File: config.mk
export PLATFORM = asap7
export DESIGN_NAME = store_commit_queue_flat
export DESIGN_NICKNAME = d
export VERILOG_FILES = /design/src/rtl/store_commit_queue_if.sv /design/src/rtl/store_commit_queue.sv /design/src/flat_wrapper.sv
export SDC_FILE = /design/constraint.sdc
export NUM_CORES = 1
export LEC_CHECK = 0
export CAP_MARGIN = 20
export CELL_PAD_IN_SITES_DETAIL_PLACEMENT = 1
export CELL_PAD_IN_SITES_GLOBAL_PLACEMENT = 2
export CORE_MARGIN = 1
export CORE_UTILIZATION = 40
export CORNER = TC
export DETAILED_ROUTE_END_ITERATION = 8
export DONT_BUFFER_PORTS = 1
export GPL_ROUTABILITY_DRIVEN = 0
export GPL_TIMING_DRIVEN = 0
export HOLD_SLACK_MARGIN = 2.0
export PLACE_DENSITY_LB_ADDON = 0.12
export RECOVER_POWER = 25
export SYNTH_ARGS = -nofsm -noshare
export SYNTH_HDL_FRONTEND = slang
export SYNTH_SLANG_ARGS = --single-unit
File: constraint.sdc
# times in ps, capacitances in fF
create_clock -name clk_i -period 410 [get_ports clk_i]
set_clock_uncertainty 15 [all_clocks]
set_input_delay 82 -clock clk_i [delete_from_list [all_inputs] [get_ports clk_i]]
set_output_delay 82 -clock clk_i [all_outputs]
set_load 1 [all_outputs]
File: src/rtl/store_commit_queue_if.sv
// Store-unit / commit / memory-write signal bundle for store_commit_queue.
interface store_commit_queue_if #(
   parameter int unsigned PLEN = 34,
   parameter int unsigned XLEN = 32
);
   logic                flush_i;
   logic                valid_i;
   logic [PLEN-1:0]     paddr_i;
   logic [XLEN-1:0]     data_i;
   logic [XLEN/8-1:0]   be_i;
   logic                ready_o;
   logic                commit_i;
   logic                commit_ready_o;
   logic                req_o;
   logic [PLEN-1:0]     req_addr_o;
   logic [XLEN-1:0]     req_data_o;
   logic [XLEN/8-1:0]   req_be_o;
   logic                gnt_i;
   logic                no_st_pending_o;
   logic [11:0]         page_offset_i;
   logic                page_offset_matches_o;

   modport slave (
      input  flush_i, valid_i, paddr_i, data_i, be_i, commit_i, gnt_i, page_offset_i,
      output ready_o, commit_ready_o, req_o, req_addr_o, req_data_o, req_be_o,
             no_st_pending_o, page_offset_matches_o
   );

   modport master (
      output flush_i, valid_i, paddr_i, data_i, be_i, commit_i, gnt_i, page_offset_i,
      input  ready_o, commit_ready_o, req_o, req_addr_o, req_data_o, req_be_o,
             no_st_pending_o, page_offset_matches_o
   );
endinterface

File: src/rtl/store_commit_queue.sv
// Two-stage store buffer: speculative FIFO feeding a committed FIFO that drains to memory.
// Define STORE_COMMIT_QUEUE_FWD_EN to enable the load page-offset hazard comparators.
module store_commit_queue #(
   parameter int unsigned SPEC_DEPTH   = 4,
   parameter int unsigned COMMIT_DEPTH = 8,
   parameter int unsigned PLEN         = 34,
   parameter int unsigned XLEN         = 32
) (
   input  logic                 clk_i,
   input  logic                 rst_ni,
   store_commit_queue_if.slave  bus
);
   localparam int unsigned SAW = $clog2(SPEC_DEPTH);
   localparam int unsigned CAW = $clog2(COMMIT_DEPTH);
   localparam logic [SAW:0] SPEC_FULL   = (SAW+1)'(SPEC_DEPTH);
   localparam logic [CAW:0] COMMIT_FULL = (CAW+1)'(COMMIT_DEPTH);

   typedef struct packed {
      logic [PLEN-1:0]   paddr;
      logic [XLEN-1:0]   data;
      logic [XLEN/8-1:0] be;
   } st_entry_t;

   st_entry_t spec_mem_q   [SPEC_DEPTH];
   st_entry_t commit_mem_q [COMMIT_DEPTH];

   logic [SAW-1:0] spec_wptr_q, spec_wptr_d, spec_rptr_q, spec_rptr_d;
   logic [SAW:0]   spec_cnt_q, spec_cnt_d;
   logic [CAW-1:0] commit_wptr_q, commit_wptr_d, commit_rptr_q, commit_rptr_d;
   logic [CAW:0]   commit_cnt_q, commit_cnt_d;

   logic push, commit, pop;

   assign bus.ready_o         = (spec_cnt_q != SPEC_FULL);
   assign bus.commit_ready_o  = (commit_cnt_q != COMMIT_FULL);
   assign bus.req_o           = (commit_cnt_q != '0);
   assign bus.req_addr_o      = commit_mem_q[commit_rptr_q].paddr;
   assign bus.req_data_o      = commit_mem_q[commit_rptr_q].data;
   assign bus.req_be_o        = commit_mem_q[commit_rptr_q].be;
   assign bus.no_st_pending_o = (spec_cnt_q == '0) && (commit_cnt_q == '0);

   assign push   = bus.valid_i && bus.ready_o && !bus.flush_i;
   assign commit = bus.commit_i && (spec_cnt_q != '0) && bus.commit_ready_o;
   assign pop    = bus.req_o && bus.gnt_i;

   always_comb begin
      spec_wptr_d   = spec_wptr_q;
      spec_rptr_d   = spec_rptr_q;
      spec_cnt_d    = spec_cnt_q;
      commit_wptr_d = commit_wptr_q;
      commit_rptr_d = commit_rptr_q;
      commit_cnt_d  = commit_cnt_q;

      if (push)   spec_wptr_d = spec_wptr_q + SAW'(1);
      if (commit) spec_rptr_d = spec_rptr_q + SAW'(1);
      case ({push, commit})
         2'b10:   spec_cnt_d = spec_cnt_q + (SAW+1)'(1);
         2'b01:   spec_cnt_d = spec_cnt_q - (SAW+1)'(1);
         default: spec_cnt_d = spec_cnt_q;
      endcase
      // Flush wins over the spec-side update; the committing entry was already read out.
      if (bus.flush_i) begin
         spec_wptr_d = '0;
         spec_rptr_d = '0;
         spec_cnt_d  = '0;
      end

      if (commit) commit_wptr_d = commit_wptr_q + CAW'(1);
      if (pop)    commit_rptr_d = commit_rptr_q + CAW'(1);
      case ({commit, pop})
         2'b10:   commit_cnt_d = commit_cnt_q + (CAW+1)'(1);
         2'b01:   commit_cnt_d = commit_cnt_q - (CAW+1)'(1);
         default: commit_cnt_d = commit_cnt_q;
      endcase
   end

   always_ff @(posedge clk_i or negedge rst_ni) begin
      if (!rst_ni) begin
         spec_wptr_q   <= '0;
         spec_rptr_q   <= '0;
         spec_cnt_q    <= '0;
         commit_wptr_q <= '0;
         commit_rptr_q <= '0;
         commit_cnt_q  <= '0;
      end else begin
         spec_wptr_q   <= spec_wptr_d;
         spec_rptr_q   <= spec_rptr_d;
         spec_cnt_q    <= spec_cnt_d;
         commit_wptr_q <= commit_wptr_d;
         commit_rptr_q <= commit_rptr_d;
         commit_cnt_q  <= commit_cnt_d;
      end
   end

   // Entry storage carries no reset; validity comes solely from the counts.
   always_ff @(posedge clk_i) begin
      if (push)   spec_mem_q[spec_wptr_q]     <= '{paddr: bus.paddr_i, data: bus.data_i, be: bus.be_i};
      if (commit) commit_mem_q[commit_wptr_q] <= spec_mem_q[spec_rptr_q];
   end

`ifdef STORE_COMMIT_QUEUE_FWD_EN
   logic           match;
   logic [SAW-1:0] s_off;
   logic [CAW-1:0] c_off;

   always_comb begin
      match = 1'b0;
      s_off = '0;
      c_off = '0;
      for (int i = 0; i < SPEC_DEPTH; i++) begin
         s_off = SAW'(i) - spec_rptr_q;
         if (({1'b0, s_off} < spec_cnt_q) &&
             (spec_mem_q[i].paddr[11:3] == bus.page_offset_i[11:3]))
            match = 1'b1;
      end
      for (int i = 0; i < COMMIT_DEPTH; i++) begin
         c_off = CAW'(i) - commit_rptr_q;
         if (({1'b0, c_off} < commit_cnt_q) &&
             (commit_mem_q[i].paddr[11:3] == bus.page_offset_i[11:3]))
            match = 1'b1;
      end
   end

   assign bus.page_offset_matches_o = match;
`else
   assign bus.page_offset_matches_o = 1'b0;
`endif

endmodule

File: src/flat_wrapper.sv
// flat-port wrapper written by rule: the top's interface ports become plain ports
module store_commit_queue_flat 
#(
   parameter int unsigned SPEC_DEPTH   = 4,
   parameter int unsigned COMMIT_DEPTH = 8,
   parameter int unsigned PLEN         = 34,
   parameter int unsigned XLEN         = 32
)
  (clk_i, rst_ni, bus_flush_i, bus_valid_i, bus_paddr_i, bus_data_i, bus_be_i, bus_commit_i, bus_gnt_i, bus_page_offset_i, bus_ready_o, bus_commit_ready_o, bus_req_o, bus_req_addr_o, bus_req_data_o, bus_req_be_o, bus_no_st_pending_o, bus_page_offset_matches_o);
  store_commit_queue_if #(.PLEN(PLEN), .XLEN(XLEN)) bus_i ();
  input  logic clk_i;
  input  logic rst_ni;
  input wire logic [$bits(bus_i.flush_i)-1:0] bus_flush_i;
  input wire logic [$bits(bus_i.valid_i)-1:0] bus_valid_i;
  input wire logic [$bits(bus_i.paddr_i)-1:0] bus_paddr_i;
  input wire logic [$bits(bus_i.data_i)-1:0] bus_data_i;
  input wire logic [$bits(bus_i.be_i)-1:0] bus_be_i;
  input wire logic [$bits(bus_i.commit_i)-1:0] bus_commit_i;
  input wire logic [$bits(bus_i.gnt_i)-1:0] bus_gnt_i;
  input wire logic [$bits(bus_i.page_offset_i)-1:0] bus_page_offset_i;
  output wire logic [$bits(bus_i.ready_o)-1:0] bus_ready_o;
  output wire logic [$bits(bus_i.commit_ready_o)-1:0] bus_commit_ready_o;
  output wire logic [$bits(bus_i.req_o)-1:0] bus_req_o;
  output wire logic [$bits(bus_i.req_addr_o)-1:0] bus_req_addr_o;
  output wire logic [$bits(bus_i.req_data_o)-1:0] bus_req_data_o;
  output wire logic [$bits(bus_i.req_be_o)-1:0] bus_req_be_o;
  output wire logic [$bits(bus_i.no_st_pending_o)-1:0] bus_no_st_pending_o;
  output wire logic [$bits(bus_i.page_offset_matches_o)-1:0] bus_page_offset_matches_o;
  assign bus_i.flush_i = bus_flush_i;
  assign bus_i.valid_i = bus_valid_i;
  assign bus_i.paddr_i = bus_paddr_i;
  assign bus_i.data_i = bus_data_i;
  assign bus_i.be_i = bus_be_i;
  assign bus_i.commit_i = bus_commit_i;
  assign bus_i.gnt_i = bus_gnt_i;
  assign bus_i.page_offset_i = bus_page_offset_i;
  assign bus_ready_o = bus_i.ready_o;
  assign bus_commit_ready_o = bus_i.commit_ready_o;
  assign bus_req_o = bus_i.req_o;
  assign bus_req_addr_o = bus_i.req_addr_o;
  assign bus_req_data_o = bus_i.req_data_o;
  assign bus_req_be_o = bus_i.req_be_o;
  assign bus_no_st_pending_o = bus_i.no_st_pending_o;
  assign bus_page_offset_matches_o = bus_i.page_offset_matches_o;
  store_commit_queue #(.SPEC_DEPTH(SPEC_DEPTH), .COMMIT_DEPTH(COMMIT_DEPTH), .PLEN(PLEN), .XLEN(XLEN)) u_core (.clk_i(clk_i), .rst_ni(rst_ni), .bus(bus_i));
endmodule
==> flow_summary.toml, run 1 <==
[layout]
utilization = 0.449
regArea_sq_um = 251
final_common_cell = "NAND2x1"
drive_above_1_share = 0.342
area_growth_pct = 11.5
multiInputGateArea_sq_um = 270
final_area_sq_um = 635
fillCellCount = 9099
final_cell_mix = "NAND2x1, DFFHQNx1, OA21x2, AO21x1, BUFx2"
antennaDiodeCount = 0
final_nets = 4992

[timing]
finalSetupTns_ps = -5913
hold_viol_final = 0
fmax_ghz = 2.19
finalSetupViolations = 325
period_share = 1.12
postLayoutSetupSlackWorst_ps = -47.6
finalCriticalPeriod_ps = 458
hold_slack_ps = 16.2
worst_slew_pin_slew_ps = 180
rsz0062_at_grt = "true"
slew-limit-headroom = 0.437
drv_slew = 0

[global_route]
grt_pass1_vias = 35659
grt_pass1_wl_microns = 21200
grt_max_degree = 23
overflow = 0
grt.total_usage = 0.108

[worst_setup_path]
required_ps = 313
endpoint_kind = "primary output"
timing.rr.start = "u_core.commit_cnt_q[2]"
slowest_delay_ps = 61
crit_chain = "BUFx3, INVx5, BUFx12f, BUFx6f, OA211x2, OR3x1, OA21x2"
crit_end = "bus_req_be_o[0]"
r2r-end = "u_core.commit_mem_q[4][51]"
rr_worst_depth = 9
arrival_ps = 361
slowest_stage = "DFFASRHQNx1"
start_kind = "register"
crit_path_max_fanout = 10
cp-startpoint = "u_core.commit_rptr_q[1]"
ff2ff_setup_slack_ps = -29
path_class = "register to primary output"

[power_and_ir_drop]
p_leak_uw = 0.535
vdd.ir_drop.worst_v = 0.00585
total_power_uw = 14200
power.density_mw_per_mm2 = 22300

[cts]
cts_tree = "done"
clk_path_buf_depth = 3
root_buffer = "BUFx8"
cts_sinks = 857
cts_made_buffers = 50
htreeDepth = 2
insertion_delay_ps = 107
path_clk_slew_ps = 16

[placement]
port_buffers = 0
place_hpwl_microns = 10300
dpl-instance-area_sq_um = 581

[route]
drtIter0Drc = 543
wl_per_cell_microns = 2.76
viasPerCell = 7.33
via_count = 38759
ant_nets = 0
wl_microns = 14600
drc_errors = 0
firstDrtPassIters = 5

[logic_synthesis]
netlist_instances = 4524
synthArstFlopShare = 0.0198
synth.distinct_cells = 30
synth-seq-cells = 857
synth.avg_cell_area_sq_um = 0.126
yosysSeqAreaShare = 0.441
synth_area_sq_um = 570
synth_flop_cell = "DFFHQNx1"
yosysWarnings = 1

[hold_path]
hold_class = "primary input to register"

[die]
num_io_pins = 163
core_area_sq_mm = 0.00141
fp.dieH_microns = 39.7
start_util = 0.403
die_area_sq_mm = 0.00158
die_x_microns = 39.7
row_count = 139

[outcome]
status = "finished, violations left"
violations = "setup timing"

[job]
cap_violations = 0
synth_stat cells (8+ instances only):
master	count	area share
DFFHQNx1	840	0.43
INVx1	439	0.034
BUFx2	268	0.034
XNOR2x2	10	0.0028
DFFASRHQNx1	17	0.011
BUFx12f	8	0.0037
BUFx3	70	0.011
AO21x1	564	0.087
NAND2x1	847	0.13
OR3x1	80	0.012
OA21x2	632	0.11
NOR2x1	421	0.065
OA211x2	280	0.057
worst max-delay path: cells and delay by family (launching register included):
kind	cells	cell delay, ps
buffers and inverters	4	89
DFF	1	61
AOI/OAI and AO/OA	2	63
and+or+nand+nor	1	32
worst min-delay path by stage:
| stage | from | to | slack [ps] | cells past startpoint |
|---|---|---|---|---|
| 2_1_floorplan | rst_ni | u_core.commit_cnt_q[0] | 46 | 0 |
| 3_3_place_gp | rst_ni | u_core.commit_cnt_q[0] | 47 | 0 |
| 3_5_place_dp | rst_ni | u_core.commit_cnt_q[0] | 47 | 0 |
| 4_1_cts | bus_paddr_i[15] | u_core.spec_mem_q[0][51] | 3 | 4 |
| 5_1_grt | bus_paddr_i[15] | u_core.spec_mem_q[0][51] | 5 | 4 |
| 6_report | bus_data_i[11] | u_core.spec_mem_q[0][15] | 16 | 4 |
kinds of logic after synthesis:
logic type      after synthesis  synth area share
simple gates               1377             0.212
fa+ha+maj                     1          0.000358
compound gates             1483             0.259
buf+inv                     793            0.0844
flops                       857             0.441
xor+xnor                     11           0.00310
other cells                   2          0.000154
sequential cells by signal, indices dropped and copies added (netlist names):
name / count
u_core.spec_wptr_q: 2
u_core.spec_mem_q: 280
u_core.commit_mem_q: 560
u_core.commit_rptr_q: 3
u_core.spec_cnt_q: 3
u_core.commit_wptr_q: 3
u_core.commit_cnt_q: 4
u_core.spec_rptr_q: 2
what timing repair did:
item                                   4_1_cts  5_1_grt
endpoints found under the hold margin      305        0
resized for setup                          264       37
pin swaps                                    5       10
setup endpoints to repair                  112      181
setup buffers                                8        0
hold buffers                               294        0
cloned                                       7        2
metal layers:
layer | GRT usage | part of all wire | wire length, microns | vias to the layer above
M7 | 0 | 0 | 0 | -
M6 | 0 | 0 | 0 | 0
M5 | 0.0125 | 0.014 | 207 | 0
M4 | 0.0158 | 0.047 | 689 | 174
M3 | 0.217 | 0.47 | 6840 | 1072
M2 | 0.280 | 0.47 | 6860 | 22079
M1 | - | - | - | 15434
power by group:
part | switching, uW | internal [uW] | total, uW | leakage [uW]
clock | 901 | 1070 | 1970 | 0.0328
sequential | 911 | 4650 | 5560 | 0.195
combinational | 3030 | 3620 | 6650 | 0.307
per-stage QoR:
step / setup slack [ps] / cells
2_1_floorplan: 66.9 / 4540
3_3_place_gp: -41.8 / 4888
3_5_place_dp: -40.4 / 4888
4_1_cts: -53.5 / 5287
5_1_grt: -66.2 / 5289
6_report: -47.6 / 5289
final cells by class:
class,instances,area share
Clock buffer,86,0.0333
Tie cell,18,0.00124
Timing Repair Buffer,311,0.0377
Multi-Input combinational cell,2872,0.426
Buffer,354,0.0594
Tap cell,348,0.0160
Sequential cell,857,0.396
Inverter,439,0.0304
Clock inverter,4,0.000689
Note: power is estimated with default switching activity, not from simulation.
==> run 2: changes to the inputs <==
--- a/config.mk
+++ b/config.mk
@@ -5,6 +5,7 @@
 export SDC_FILE = /design/constraint.sdc
 export NUM_CORES = 1
 export LEC_CHECK = 0
+export ABC_AREA = 1
 export CAP_MARGIN = 20
 export CELL_PAD_IN_SITES_DETAIL_PLACEMENT = 1
 export CELL_PAD_IN_SITES_GLOBAL_PLACEMENT = 2
@@ -21,3 +22,4 @@
 export SYNTH_ARGS = -nofsm -noshare
 export SYNTH_HDL_FRONTEND = slang
 export SYNTH_SLANG_ARGS = --single-unit
+export TNS_END_PERCENT = 30
==> run 2 against run 1 <==
  * Sequential power is 4% lower
  * First-iteration DRC count up 29%
  * Register-to-register slack lost 9.8 ps
  * Global-route usage up 1.4 points
  * The run still ends with setup timing unresolved
  * Fmax hardly changed
  * Worst setup slack better by 0.32 ps
  * Clock power hardly changed
  * Critical path type unchanged
  * Largest power group unchanged
==> flow_summary.toml, run 2 <==
[cts]
clk_path_buf_depth = 3
insertion_delay_ps = 109
root_buffer = "BUFx8"
path_clk_slew_ps = 19
cts_made_buffers = 50
cts_tree = "done"
htreeDepth = 2
cts_sinks = 857

[layout]
final_nets = 4595
reg.largest.list = "u_core.commit_mem_q (560), u_core.spec_mem_q (280), u_core.commit_cnt_q (4)"
drive_above_1_share = 0.212
antennaDiodeCount = 0
regMostFlops = "u_core.commit_mem_q"
area_growth_pct = 10.4
largest_reg_flops = 560
final_common_cell = "AO21x1"
final_cell_mix = "AO21x1, DFFHQNx1, OAI21x1, BUFx2, INVx1"
fillCellCount = 8685

[global_route]
overflow = 0
grt.total_usage = 0.122
grt_max_degree = 23
grt_pass1_vias = 35805
grt_pass1_wl_microns = 23100

[route]
wl_m3_microns = 7700
firstDrtPassIters = 4
ant_nets = 0
wl_per_cell_microns = 3.31
drc_errors = 0
viasPerCell = 8.11
wl_microns = 16200
dr_wl_m4_microns = 1040
drtIter0Drc = 699
via_count = 39651
wl_m2_microns = 7200

[hold_path]
hold_class = "primary input to register"

[die]
core_area_sq_mm = 0.00139
die_x_microns = 39.4
fp.dieH_microns = 39.4
start_util = 0.402
row_count = 138
die_area_sq_mm = 0.00155
num_io_pins = 163

[logic_synthesis]
yosysWarnings = 1
synth_flop_cell = "DFFHQNx1"
yosysSeqAreaShare = 0.449
yosys-top-cells-area = "DFFHQNx1, AO21x1, OAI21x1"
post-synth-top-count-cell = "AO21x1"
yosysTopAreaCell = "DFFHQNx1"
synth.distinct_cells = 35
synth_area_sq_um = 560
netlist_instances = 4137
synthArstFlopShare = 0.0198
synth-seq-cells = 857
synth_common_cells = "AO21x1, DFFHQNx1, OAI21x1"
synth.avg_cell_area_sq_um = 0.135
synth_top_area_frac = 0.437

[worst_setup_path]
crit_path_max_fanout = 10
endpoint_kind = "primary output"
required_ps = 313
path_class = "register to primary output"
arrival_ps = 360
start_kind = "register"

[outcome]
status = "finished, violations left"
violations = "setup timing"

[placement]
post-place-ws_ps = 2.73
place_hpwl_microns = 11400
port_buffers = 0

[timing]
slew-limit-headroom = 0.662
fmax_ghz = 2.19
postLayoutSetupSlackWorst_ps = -47.3
drv_slew = 0
finalSetupTns_ps = -12557
worst_slew_pin_slew_ps = 108
rsz0062_at_grt = "true"
finalSetupViolations = 695
finalCriticalPeriod_ps = 457
period_share = 1.12
hold_viol_final = 0

[power_and_ir_drop]
p_leak_uw = 0.502
total_power_uw = 14300
vdd.ir_drop.worst_v = 0.00654
power.density_mw_per_mm2 = 23000

[job]
cap_violations = 0
==> run 2: cell count changes after synthesis, sizes merged, moves of 120 or more <==
cell and delta:
AO21 +421, AO221 +120, AOI21 +143, INV -137
NAND2 -544, NOR2 -124, OA21 -630, OA211 -280
OAI21 +568
==> run 2: cells by family after synthesis <==
logic type,share of synthesized area
AO/OA/AOI/OAI,0.355
flip-flops,0.449
AND/OR/NAND/NOR,0.118
buffers and inverters,0.0749
XOR/XNOR,0.00229
other,0.000156
adder cells (fa/ha/maj),0.000364
==> run 2: final cells by class <==
cell class,instances,area (sq um),share of cell area
Sequential cell,857,251,0.406
Tie cell,18,0.787,0.00127
Tap cell,346,10.1,0.0163
Multi-Input combinational cell,2627,267,0.431
Clock inverter,5,0.612,0.000990
Clock buffer,87,20.6,0.0333
Buffer,349,32.7,0.0529
Timing Repair Buffer,301,22.3,0.0361
Inverter,302,13.3,0.0215
==> run 2: metrics by stage <==
stage                     cells  instance area (sq um)  hold WS (ps)   util
after floorplan            4153                    561          45.8      -
after global placement     4499                    571          46.3  0.410
after detailed placement   4499                    571          46.3  0.410
after CTS                  4891                    618          2.19  0.444
after global routing       4892                    619          2.52  0.444
final                      4892                    619          13.7  0.444
==> run 2: critical path, cell delays in order, from the launching register on <==
cell         delay, ps
DFFASRHQNx1         69
INVx1               31
BUFx4f              35
BUFx3               36
AO21x1              25
AOI21x1             14
OA22x2              36
==> run 2: what timing repair did <==
action | CTS | global route
gates resized for setup | 127 | 25
endpoints found under the hold margin | 311 | 0
pin swaps | 6 | 22
gates cloned | 3 | 0
hold buffers | 290 | 0
setup endpoints to repair | 98 | 163
setup buffers | 7 | 1
==> run 2: worst paths after layout <==
check	slack (ps)	from	end	cells past startpoint
setup / recovery	-47	u_core.commit_rptr_q[1]	bus_req_addr_o[30]	6
hold / removal	14	bus_data_i[2]	u_core.spec_mem_q[2][6]	4
setup reg to reg	-39	u_core.commit_cnt_q[0]	u_core.commit_mem_q[6][68]	10
hold reg to reg	47	u_core.commit_mem_q[4][23]	u_core.commit_mem_q[4][23]	2
max in group asynchronous	326	rst_ni	u_core.commit_rptr_q[2]	4
min in group asynchronous	14	rst_ni	u_core.spec_cnt_q[2]	4
==> run 2: where the power goes <==
part	switching, uW	total, uW	internal [uW]	leakage, uW
Combinational	4070	6960	2890	0.275
Sequential	634	5360	4720	0.195
Clock	907	1940	1030	0.0318
==> run 2: routing by layer <==
metal | up-vias | GRT usage
M1 | 14773 | -
M2 | 23111 | 0.310
M3 | 1571 | 0.244
M4 | 192 | 0.0239
M5 | 2 | 0.0148
M6 | 2 | 0
M7 | - | 0
==> run 3: changes to the inputs <==
--- a/config.mk
+++ b/config.mk
@@ -12,6 +12,7 @@
 export CORE_MARGIN = 1
 export CORE_UTILIZATION = 40
 export CORNER = TC
+export CTS_BUF_LIST = BUFx8_ASAP7_75t_R BUFx16f_ASAP7_75t_R
 export DETAILED_ROUTE_END_ITERATION = 8
 export DONT_BUFFER_PORTS = 1
 export GPL_ROUTABILITY_DRIVEN = 0
==> run 3 against run 2 <==
  * Hold slack improved by 0.23 ps
  * Largest power group unchanged
  * Wire length about the same
  * The run still ends with setup timing unresolved
  * Critical path depth increased by 1
==> flow_summary.toml, run 3 (synthesis results as in run 2) <==
[outcome]
status = "finished, violations left"
violations = "setup timing"

[route]
wl_per_cell_microns = 3.31
via_count = 39734
wl_microns = 16200
firstDrtPassIters = 4
drtIter0Drc = 734
ant_nets = 0
drc_errors = 0
viasPerCell = 8.12

[layout]
final_area_sq_um = 618
drive_above_1_share = 0.209
largest_reg_flops = 560
regMostFlops = "u_core.commit_mem_q"
final_common_cell = "AO21x1"
antennaDiodeCount = 0
final_cell_mix = "AO21x1, DFFHQNx1, OAI21x1, BUFx2, INVx1"
final_nets = 4595
fillCellCount = 8676
reg.largest.list = "u_core.commit_mem_q (560), u_core.spec_mem_q (280), u_core.commit_cnt_q (4)"
area_growth_pct = 10.3

[power_and_ir_drop]
p_int_uw = 8590
comb_power_share = 0.490
p_clk_frac = 0.133
p_leak_uw = 0.501
seqPwrFrac = 0.377
switching_share = 0.395
vdd.ir_drop.worst_v = 0.00683
p_sw_uw = 5610
power.density_mw_per_mm2 = 23000

[timing]
finalCriticalPeriod_ps = 456
finalSetupViolations = 691
hold_viol_final = 0
fmax_ghz = 2.19
slew-limit-headroom = 0.663
worst_slew_pin_slew_ps = 108
finalSetupTns_ps = -11841
period_share = 1.11
hold_slack_ps = 13.9
rsz0062_at_grt = "true"
drv_slew = 0
postLayoutSetupSlackWorst_ps = -45.6

[worst_setup_path]
required_ps = 313
r2r-end = "u_core.commit_mem_q[2][68]"
path_class = "register to primary output"
rr_worst_depth = 10
slowest_stage = "DFFASRHQNx1"
timing.rr.start = "u_core.commit_cnt_q[0]"
path_common_cell = "BUFx6f"
crit_path_max_fanout = 10
crit_chain = "BUFx6f, INVx6, NOR2x2, BUFx6f, BUFx12f, AO221x1, OA22x2"
ff2ff_setup_slack_ps = -40
crit_end = "bus_req_be_o[2]"
cp-startpoint = "u_core.commit_rptr_q[0]"
slowest_delay_ps = 61
arrival_ps = 359
endpoint_kind = "primary output"
start_kind = "register"

[global_route]
grt_pass1_vias = 35779
overflow = 0
grt.total_usage = 0.122
grt_pass1_wl_microns = 23100
grt_max_degree = 23

[cts]
insertion_delay_ps = 109
cts_sinks = 857
path_clk_slew_ps = 19
clk_path_buf_depth = 3
cts_tree = "done"
cts_made_buffers = 50
htreeDepth = 2
root_buffer = "BUFx8"

[die]
core_area_sq_mm = 0.00139
row_count = 138
fp.dieH_microns = 39.4
num_io_pins = 163
die_x_microns = 39.4
die_area_sq_mm = 0.00155
start_util = 0.402

[placement]
dpl-instance-area_sq_um = 571
place_hpwl_microns = 11400
port_buffers = 0
post-place-ws_ps = 2.73

[job]
cap_violations = 0

[hold_path]
hold_class = "primary input to register"
run 3: critical path, delay by kind of cell, from the launching register on:
family | cells | cell delay (ps)
and+or+nand+nor | 1 | 22
AOI/OAI and AO/OA | 2 | 64
DFF | 1 | 61
buffers and inverters | 4 | 95
run 3: what timing repair did:
| action | 4_1_cts | 5_1_grt |
|---|---|---|
| endpoints found under the hold margin | 311 | 0 |
| endpoints found under the setup margin | 98 | 164 |
| hold buffers | 290 | 0 |
| pin swaps | 5 | 22 |
| setup buffers | 7 | 1 |
| cloned | 3 | 0 |
| gates resized for setup | 127 | 25 |
run 3: worst min-delay path by stage:
stage                        from                      end  slack (ps)  depth (start not counted)
global route          bus_be_i[1]  u_core.spec_mem_q[3][1]           2                          4
detailed placement         rst_ni     u_core.spec_cnt_q[2]          46                          0
finish              bus_data_i[2]  u_core.spec_mem_q[2][6]          14                          4
floorplan                  rst_ni   u_core.commit_cnt_q[0]          46                          0
CTS                 bus_data_i[0]  u_core.spec_mem_q[3][4]           2                          4
global placement           rst_ni     u_core.spec_cnt_q[2]          46                          0
run 3: power by group through the flow:
stage | Sequential, uW | Clock (uW) | Combinational, uW
6_report | 5360 | 1880 | 6960
5_1_grt | 5420 | 1980 | 7310
4_1_cts | 5370 | 1900 | 6960
3_5_place_dp | 5470 | 0 | 6650
3_3_place_gp | 5450 | 0 | 6620
2_1_floorplan | 5390 | 0 | 5510
run 3: layer usage:
metal / part of all wire / track usage / wire, microns / up-vias
M1: - / - / - / 14773
M6: 0 / 0 / 0 / 2
M5: 0.016 / 0.0147 / 264 / 2
M4: 0.064 / 0.0239 / 1040 / 191
M2: 0.44 / 0.310 / 7210 / 23174
M3: 0.47 / 0.244 / 7700 / 1592
M7: 0 / 0 / 0 / -
run 3: layout make-up:
class	count	area, sq um	area share
Multi-Input combinational cell	2627	267	0.432
Sequential cell	857	251	0.407
Buffer	349	32.7	0.0530
Timing Repair Buffer	301	22.3	0.0361
Clock buffer	67	18.9	0.0305
Inverter	302	13.3	0.0215
Tap cell	346	10.1	0.0163
Clock inverter	25	1.59	0.00257
Tie cell	18	0.787	0.00127
run 3: stage by stage:
step	power [uW]	cells	util
6_report	14200	4892	0.444
5_1_grt	14700	4892	0.444
4_1_cts	14200	4891	0.443
3_5_place_dp	12100	4499	0.410
3_3_place_gp	12100	4499	0.410
2_1_floorplan	10900	4153	-
